### config.mk
export PLATFORM = asap7
export DESIGN_NAME = jtdsp16_rom_arb
export DESIGN_NICKNAME = d
export VERILOG_FILES = /design/src/rtl/jtdsp16_pkg.sv /design/src/rtl/jtdsp16_rom_fbuf.sv /design/src/rtl/jtdsp16_rom_arb.sv
export SDC_FILE = /design/constraint.sdc
export NUM_CORES = 1
export LEC_CHECK = 0
export ABC_AREA = 1
export ABC_CLOCK_PERIOD_IN_PS = 205
export BUFFER_PORTS_ARGS = -buffer_cell BUFx2_ASAP7_75t_R
export CAP_MARGIN = 5
export CORE_MARGIN = 1.5
export CORE_UTILIZATION = 25
export CORNER = BC
export CTS_CLUSTER_SIZE = 25
export DETAILED_ROUTE_END_ITERATION = 12
export GPL_TIMING_DRIVEN = 0
export PLACE_DENSITY = 0.48
export SLEW_MARGIN = 20
export SYNTH_ARGS = -nofsm -noshare
export SYNTH_HDL_FRONTEND = slang
export SYNTH_HIERARCHICAL = 1
export SYNTH_MINIMUM_KEEP_SIZE = 0
export SYNTH_SLANG_ARGS = --single-unit
### constraint.sdc
# times in ps, capacitances in fF
create_clock -name clk -period 205 [get_ports clk]
set_input_delay 10.25 -clock clk [delete_from_list [all_inputs] [get_ports clk]]
set_output_delay 10.25 -clock clk [all_outputs]
set_load 2 [all_outputs]
### src/rtl/jtdsp16_pkg.sv
// Shared JTDSP16 definitions: ROM arbiter FSM states and default ROM
// word-address width.
package jtdsp16_pkg;

  localparam int AW_DEF = 16;

  typedef enum logic [1:0] {
    ST_IDLE  = 2'd0,
    ST_XREAD = 2'd1,
    ST_FETCH = 2'd2
  } arb_st_t;

endpackage

### src/rtl/jtdsp16_rom_fbuf.sv
// One-word instruction fetch buffer with hit comparator.
// Ports: clk/rst, flush (drop valid), fill/fill_addr/fill_data (load word),
// fetch_addr (PC), hit (buffer holds PC), dout (buffered word).
module jtdsp16_rom_fbuf
  import jtdsp16_pkg::*;
#(
  parameter int AW = AW_DEF
) (
  input  logic          clk,
  input  logic          rst,
  input  logic          flush,
  input  logic          fill,
  input  logic [AW-1:0] fill_addr,
  input  logic [15:0]   fill_data,
  input  logic [AW-1:0] fetch_addr,
  output logic          hit,
  output logic [15:0]   dout
);

  logic [AW-1:0] fb_addr;
  logic          fb_valid;

  always_ff @(posedge clk) begin
    if (rst) begin
      fb_addr  <= '0;
      dout     <= '0;
      fb_valid <= 1'b0;
    end else begin
      if (fill) begin
        fb_addr <= fill_addr;
        dout    <= fill_data;
      end
      // flush beats a simultaneous fill: the word lands but stays invalid
      if (flush)
        fb_valid <= 1'b0;
      else if (fill)
        fb_valid <= 1'b1;
    end
  end

  assign hit = fb_valid && (fb_addr == fetch_addr);

endmodule

### src/rtl/jtdsp16_rom_arb.sv
// JTDSP16 program-ROM arbiter: serialises X-space reads and instruction
// fetches onto one rom_cs/rom_ok port and stalls the core via halt.
// Ports: clk, rst, cen, flush; fetch_addr/fetch_dout; x_req/x_addr/x_dout;
// halt; rom_cs/rom_addr/rom_data/rom_ok external ROM handshake.
module jtdsp16_rom_arb
  import jtdsp16_pkg::*;
#(
  parameter int AW = AW_DEF
) (
  input  logic          clk,
  input  logic          rst,
  input  logic          cen,
  input  logic          flush,
  input  logic [AW-1:0] fetch_addr,
  output logic [15:0]   fetch_dout,
  input  logic          x_req,
  input  logic [AW-1:0] x_addr,
  output logic [15:0]   x_dout,
  output logic          halt,
  output logic          rom_cs,
  output logic [AW-1:0] rom_addr,
  input  logic [15:0]   rom_data,
  input  logic          rom_ok
);

  arb_st_t st;
  logic    hit;
  logic    x_done;
  logic    x_need;
  logic    adv;
  logic    fill;
  logic    xfill;
  logic    flush_pend;
  logic    fb_flush;

  assign x_need = x_req && !x_done;
  assign halt   = !hit || x_need;
  assign adv    = cen && !halt;
  assign fill   = (st == ST_FETCH) && rom_ok;
  assign xfill  = (st == ST_XREAD) && rom_ok;

  // a flush seen while a fetch is in flight must also void that word
  assign fb_flush = flush || flush_pend;

  jtdsp16_rom_fbuf #(
    .AW(AW)
  ) u_fbuf (
    .clk       (clk),
    .rst       (rst),
    .flush     (fb_flush),
    .fill      (fill),
    .fill_addr (rom_addr),
    .fill_data (rom_data),
    .fetch_addr(fetch_addr),
    .hit       (hit),
    .dout      (fetch_dout)
  );

  // X has priority: its operand belongs to the instruction in decode
  always_ff @(posedge clk) begin
    if (rst) begin
      st       <= ST_IDLE;
      rom_cs   <= 1'b0;
      rom_addr <= '0;
    end else begin
      unique case (st)
        ST_IDLE: begin
          if (x_need) begin
            st       <= ST_XREAD;
            rom_cs   <= 1'b1;
            rom_addr <= x_addr;
          end else if (!hit) begin
            st       <= ST_FETCH;
            rom_cs   <= 1'b1;
            rom_addr <= fetch_addr;
          end
        end
        ST_XREAD, ST_FETCH: begin
          if (rom_ok) begin
            st     <= ST_IDLE;
            rom_cs <= 1'b0;
          end
        end
        default: begin
          st     <= ST_IDLE;
          rom_cs <= 1'b0;
        end
      endcase
    end
  end

  always_ff @(posedge clk) begin
    if (rst)
      flush_pend <= 1'b0;
    else if ((st == ST_FETCH) && !rom_ok)
      flush_pend <= flush_pend || flush;
    else
      flush_pend <= 1'b0;
  end

  // advance wins over a same-edge completion so a late X word
  // never leaks into the next instruction
  always_ff @(posedge clk) begin
    if (rst) begin
      x_done <= 1'b0;
      x_dout <= '0;
    end else begin
      if (xfill)
        x_dout <= rom_data;
      if (adv)
        x_done <= 1'b0;
      else if (xfill)
        x_done <= 1'b1;
    end
  end

endmodule

==> flow_metrics.env, run 1 <==
export IMPL_fin_hold_ws_ps=0.718
export IMPL_layout_drive_gt1_share_pct=53.9
export IMPL_drtIter0Drc=16
export IMPL_gp_congestion=0.523
export IMPL_fillers=1064
export IMPL_area_growth_pct=43.6
export IMPL_worstPathArrival_ps=201
export IMPL_rsz0062_at_grt="yes"
export IMPL_ys_warnings_count=33
export IMPL_min_from="rst"
export IMPL_grt_pass1_wl_mm=2.13
export IMPL_hp_class="input port to flop"
export IMPL_grt_util_m2_pct=12.5
export IMPL_grtUsageTotal_pct=5.72
export IMPL_core_area_um2=202
export IMPL_grtUsagem3_pct=11.0
export IMPL_maxCapViolCount=0
export IMPL_die_area_um2=303
export IMPL_r2r_cells=11
export IMPL_vias=4249
export IMPL_m4_usage_pct=2.02
export IMPL_synthArstFlopShare_pct=0
export IMPL_start_kind="flop"
export IMPL_gr_max_usage_layer="M2"
export IMPL_num_antenna_cells=0
export IMPL_status="complete, but fails checks"
export IMPL_netlist_top_cells_area="DFFHQNx1 (39%), OAI21x1 (11%), OA21x2 (7.3%), NAND2x1 (6.7%), INVx1 (6.6%)"
export IMPL_synth_top_area_share_pct=39.3
export IMPL_crit_type="flop to primary output"
export IMPL_cts_buffer_depth=2
export IMPL_numCtsBuffers=9
export IMPL_synthesis_area_per_instance_um2=0.126
export IMPL_antenna_left=0
export IMPL_synth_distinct_cells=27
export IMPL_r2r_end="rom_addr[8]"
export IMPL_std_cell_rows=52
export IMPL_cts_tree="built"
export IMPL_avgRoutedWirePerCell_um=1.87
export IMPL_multi_input_area_um2=26.2
export IMPL_synth_ff_type="DFFHQNx1"
export IMPL_setup_ws_ps=-6.58
export IMPL_finalSetupViolCount=14
export IMPL_mostFrequentLayoutCells="BUFx2 (223), INVx1 (77), DFFHQNx1 (70)"
export IMPL_netlist_area_um2=51.9
export IMPL_r2r_start="u_fbuf/fb_addr[15]"
export IMPL_clk_pin_slew_ps=18
export IMPL_avgViaCountPerCell=5.64
export IMPL_violations="negative setup slack"
export IMPL_final_nets=698
export IMPL_drt_first_pass_iters=2
export IMPL_place_ws_ps=-15.6
export IMPL_grt_max_degree=13
export IMPL_crit_path_cell_trace="AND2x2, NOR2x1, NAND2x1, NOR2x1, NAND3x1, NOR2x1, NAND2x2, BUFx6f"
export IMPL_power_mw=1.60
export IMPL_die_width_um=17.4
export IMPL_path_buf_inv=1
export IMPL_slew_headroom_pct=85.0
export IMPL_synth_fp_nets=465
export IMPL_rrSetupSlack_ps=-6
export IMPL_power_per_cell_area_nw_per_um2=21400
export IMPL_fmax_mhz=4730
export IMPL_critPathRequiredTime_ps=195
export IMPL_hold_viol=0
export IMPL_final_common_cell="BUFx2"
export IMPL_crit_family="simple AND/OR/NAND/NOR gates"
export IMPL_critPathMaxStageDelay_ps=46
export IMPL_yosysTopAreaCell="DFFHQNx1"
export IMPL_initial_utilization_pct=25.8
export IMPL_cts_num_sinks=70
export IMPL_hold_path_cell_count=4
export IMPL_clock_skew_ps=3.38
export IMPL_place_hpwl_mm=1.05
export IMPL_grt_remaining_overflow=0
export IMPL_regArea_um2=20.4
export IMPL_syn_inst=411
export IMPL_cts_root_buf="BUFx4"
export IMPL_slowest_stage="DFFHQNx1"
export IMPL_grt_pass1_vias=4235
export IMPL_die_y_um=17.4
export IMPL_portBuffers=103
export IMPL_final_max_slew_viol_count=0
export IMPL_tightest_slew_ps=48.0
export IMPL_crit_fanout=3
export IMPL_pin_count=104
export IMPL_drc=0
export IMPL_ys_seq_area_share_pct=39.3
export IMPL_clk_latency_ps=48
export IMPL_hold_path_endpoint="rom_cs"
export IMPL_h_tree_depth=3
export IMPL_synth_seq_cells=70
export IMPL_end_kind="primary output"
export IMPL_leakage_nw=47.5
export IMPL_ir_worst_vdd_mv=4.48
export IMPL_period_minus_slack_ps=212
export IMPL_wl_mm=1.41
export IMPL_layout_worst_path_cycle_share_pct=103
export IMPL_critPathMostFrequentCell="NOR2x1"
## cell type report
type | instances | area share (%)
repair buffers | 222 | 22.2
flip-flops and latches | 70 | 27.4
inverters | 80 | 4.81
clock inverters | 3 | 0.332
clock buffers | 13 | 2.44
well taps | 104 | 4.07
multi-input cells | 238 | 35.1
plain buffers | 23 | 3.68
## how the worst max path moves through the flow
stage                    to               start  cells after the start
6_report               halt  u_fbuf/fb_addr[15]                      8
5_1_grt                halt  u_fbuf/fb_addr[15]                      8
4_1_cts                halt  u_fbuf/fb_addr[15]                      8
3_5_place_dp   rom_addr[10]  u_fbuf/fb_addr[15]                     11
3_3_place_gp   rom_addr[10]  u_fbuf/fb_addr[15]                     11
2_1_floorplan  rom_addr[10]  u_fbuf/fb_addr[15]                     11
## flip-flops by register name, indices dropped and copies added, names as in the netlist
name / flops
flush_pend: 1
rom_addr: 16
rom_cs: 1
st: 2
u_fbuf/dout: 16
u_fbuf/fb_addr: 16
u_fbuf/fb_valid: 1
x_done: 1
x_dout: 16
## layer usage
metal | vias up | wire [um]
M5 | 0 | 84
M4 | 82 | 91
M2 | 2223 | 584
M6 | 0 | 0
M1 | 1755 | -
M3 | 189 | 650
M7 | - | 0
## repair_timing
| item | 4_1_cts | 5_1_grt |
|---|---|---|
| setup endpoints to repair | 17 | 18 |
| setup buffers | 1 | 3 |
| pin swaps | 4 | 5 |
| hold buffers | 110 | 3 |
| gates cloned | 1 | 1 |
| gates resized for setup | 21 | 9 |
| endpoints found under the hold margin | 54 | 3 |
## stage by stage
step                utilization, %  TNS, ps  instances  area (um2)
detailed placement            31.0     -156        618        62.5
floorplan                        -        0        411        51.9
global route                  37.0     -243        753        74.6
finish                        37.0    -51.2        753        74.6
global placement              31.0     -142        618        62.5
CTS                           36.5    -69.2        746        73.6
## cell families (layout without fill, tap and decap cells)
family	after synthesis	in the layout	share of synthesized area, %
buffers and inverters	103	341	11.8
XOR/XNOR	7	7	2.16
flip-flops	70	70	39.3
AO/OA/AOI/OAI	128	128	28.0
AND/OR/NAND/NOR	103	103	18.7
## tightest hold or removal path: stages
cell and delay [ps]:
BUFx2 10, BUFx2 14, BUFx2 18, AOI21x1 7
## cells in the mapped netlist, types with 2 or more instances
cell and n:
BUFx3 9, NAND2x2 3, AND2x2 17, NAND2x1 40, AND2x4 3, OA211x2 14, AOI211x1 3, NOR2x1 30
DFFHQNx1 70, OA21x2 37, NAND3x1 2, BUFx6f 2, AO22x1 2, AND3x1 4, AO21x1 2, INVx1 78
NOR2x2 3, XOR2x2 7, BUFx2 8, AOI21x1 20, BUFx12f 3, OAI21x1 49
## report_power, final
group / internal [mW] / total, mW / switching [mW]
Combinational: 0.271 / 0.524 / 0.253
Clock: 0.234 / 0.438 / 0.204
Sequential: 0.598 / 0.634 / 0.0360
Total: 1.10 / 1.60 / 0.493
No activity file was read; power rests on OpenSTA's default activity.
==> run 2: changes to the inputs <==
--- a/config.mk
+++ b/config.mk
@@ -6,13 +6,12 @@
 export NUM_CORES = 1
 export LEC_CHECK = 0
 export ABC_AREA = 1
-export ABC_CLOCK_PERIOD_IN_PS = 205
+export ABC_CLOCK_PERIOD_IN_PS = 210
 export BUFFER_PORTS_ARGS = -buffer_cell BUFx2_ASAP7_75t_R
-export CAP_MARGIN = 5
+export CAP_MARGIN = 20
 export CORE_MARGIN = 1.5
 export CORE_UTILIZATION = 25
 export CORNER = BC
-export CTS_CLUSTER_SIZE = 25
 export DETAILED_ROUTE_END_ITERATION = 12
 export GPL_TIMING_DRIVEN = 0
 export PLACE_DENSITY = 0.48
==> constraint.sdc (replaced) <==
# times in ps, capacitances in fF
create_clock -name clk -period 210 [get_ports clk]
set_input_delay 10.5 -clock clk [delete_from_list [all_inputs] [get_ports clk]]
set_output_delay 10.5 -clock clk [all_outputs]
set_load 2 [all_outputs]
==> run 2 against run 1 <==
Effect of this change: the flow still finishes with violations (negative setup slack); global-route usage barely moved; non-clock buffer count is 8 lower; clock power down 3%; critical path type unchanged.
==> flow_metrics.env, run 2 (synthesis gave the netlist of run 1 again) <==
export IMPL_clock_skew_ps=3.44
export IMPL_fillers=1048
export IMPL_grt_max_degree=13
export IMPL_period_minus_slack_ps=212
export IMPL_portBuffers=103
export IMPL_clk_latency_ps=48
export IMPL_hold_path_cell_count=4
export IMPL_multi_input_area_um2=25.7
export IMPL_fmax_mhz=4720
export IMPL_r2r_start="u_fbuf/fb_addr[15]"
export IMPL_std_cell_rows=52
export IMPL_area_growth_pct=41.4
export IMPL_place_hpwl_mm=1.05
export IMPL_stdcell_count=745
export IMPL_regArea_um2=20.4
export IMPL_final_nets=690
export IMPL_hold_path_endpoint="rom_cs"
export IMPL_crit_fanout=3
export IMPL_ir_worst_vdd_mv=4.57
export IMPL_hold_viol=0
export IMPL_r2r_cells=11
export IMPL_final_max_slew_viol_count=0
export IMPL_crit_type="flop to primary output"
export IMPL_avgRoutedWirePerCell_um=1.90
export IMPL_pin_count=104
export IMPL_tightest_slew_ps=47.8
export IMPL_worstPathArrival_ps=201
export IMPL_power_per_cell_area_nw_per_um2=20900
export IMPL_placed_cell_area_um2=62.5
export IMPL_rsz0062_at_grt="yes"
export IMPL_m4_usage_pct=2.01
export IMPL_grt_pass1_wl_mm=2.12
export IMPL_die_width_um=17.4
export IMPL_finalSetupViolCount=4
export IMPL_grt_remaining_overflow=0
export IMPL_slew_headroom_pct=85.1
export IMPL_drtIter0Drc=17
export IMPL_num_antenna_cells=0
export IMPL_grt_pass1_vias=4252
export IMPL_initial_utilization_pct=25.8
export IMPL_power_mw=1.54
export IMPL_core_area_um2=202
export IMPL_die_y_um=17.4
export IMPL_design_area_um2=73.4
export IMPL_antenna_left=0
export IMPL_die_area_um2=303
export IMPL_status="complete, but fails checks"
export IMPL_grt_util_m2_pct=12.4
export IMPL_leakage_nw=46.3
export IMPL_gr_max_usage_layer="M2"
export IMPL_cts_buffer_depth=2
export IMPL_violations="negative setup slack"
export IMPL_gp_congestion=0.523
export IMPL_critPathRequiredTime_ps=200
export IMPL_setup_ws_ps=-1.72
export IMPL_cts_tree="built"
export IMPL_end_kind="primary output"
export IMPL_layout_drive_gt1_share_pct=53.0
export IMPL_vias=4213
export IMPL_maxCapViolCount=0
export IMPL_final_common_cell="BUFx2"
export IMPL_drt_first_pass_iters=2
export IMPL_clk_pin_slew_ps=17
export IMPL_wl_mm=1.41
export IMPL_avgViaCountPerCell=5.66
export IMPL_start_kind="flop"
export IMPL_cts_num_sinks=70
export IMPL_cts_root_buf="BUFx4"
export IMPL_dp_cells=618
export IMPL_mostFrequentLayoutCells="BUFx2 (216), INVx1 (78), DFFHQNx1 (70)"
export IMPL_grtUsagem3_pct=10.9
export IMPL_drc=0
export IMPL_hp_class="input port to flop"
export IMPL_min_from="rst"
export IMPL_layout_worst_path_cycle_share_pct=101
export IMPL_rrSetupSlack_ps=-0.3
export IMPL_h_tree_depth=3
export IMPL_numCtsBuffers=9
export IMPL_r2r_end="rom_addr[7]"
export IMPL_grtUsageTotal_pct=5.70
[run 2: power by group]
part | internal [mW] | leakage, nW | switching [mW]
Clock | 0.229 | 1.72 | 0.198
Combinational | 0.251 | 33.1 | 0.243
Sequential | 0.584 | 11.4 | 0.0336
Total | 1.06 | 46.3 | 0.475
[run 2: through the flow]
step	setup TNS, ps	setup slack (ps)	hold WS [ps]	util (%)
after floorplan	0	6.48	5.76	-
final	-2.37	-1.72	1.47	36.4
after CTS	-5.99	-5.99	0.0425	35.8
after global routing	-184	-15.3	0.110	36.4
after global placement	-67.4	-9.81	22.2	31.0
after detailed placement	-78.6	-10.6	22.1	31.0
[run 2: worst max-delay path, stage by stage, from the launching register on]
cell and delay (ps):
DFFHQNx1 45, AND2x2 18, NOR2x1 8, NAND2x1 10
NOR2x1 10, NAND3x1 12, NOR2x1 16, NAND2x2 18
BUFx6f 16
[run 2: cell type report]
type,count,share of cell area (%)
plain buffers,23,3.73
clock buffers,13,2.48
clock inverters,3,0.338
inverters,80,4.86
multi-input cells,238,35.0
flip-flops and latches,70,27.8
well taps,104,4.13
repair buffers,214,21.6
[run 2: how the worst max path moves through the flow]
stage,start,endpoint,cells past startpoint
2_1_floorplan,u_fbuf/fb_addr[15],rom_addr[10],11
3_3_place_gp,u_fbuf/fb_addr[15],rom_addr[10],11
3_5_place_dp,u_fbuf/fb_addr[15],rom_addr[10],11
4_1_cts,u_fbuf/fb_addr[15],halt,8
5_1_grt,u_fbuf/fb_addr[15],halt,8
6_report,u_fbuf/fb_addr[15],halt,8
[run 2: metal layers]
layer | vias to the layer above | wire (um)
M7 | - | 0
M6 | 0 | 0
M5 | 0 | 85
M4 | 82 | 86
M3 | 172 | 648
M2 | 2220 | 593
M1 | 1739 | -
[run 2: timing repair]
item                                    CTS  global route
gates cloned                              0             2
setup buffers                             0             3
endpoints found under the setup margin   14            18
hold buffers                            103             3
resized for setup                         7            13
endpoints found under the hold margin    54             3
pin swaps                                 3             5
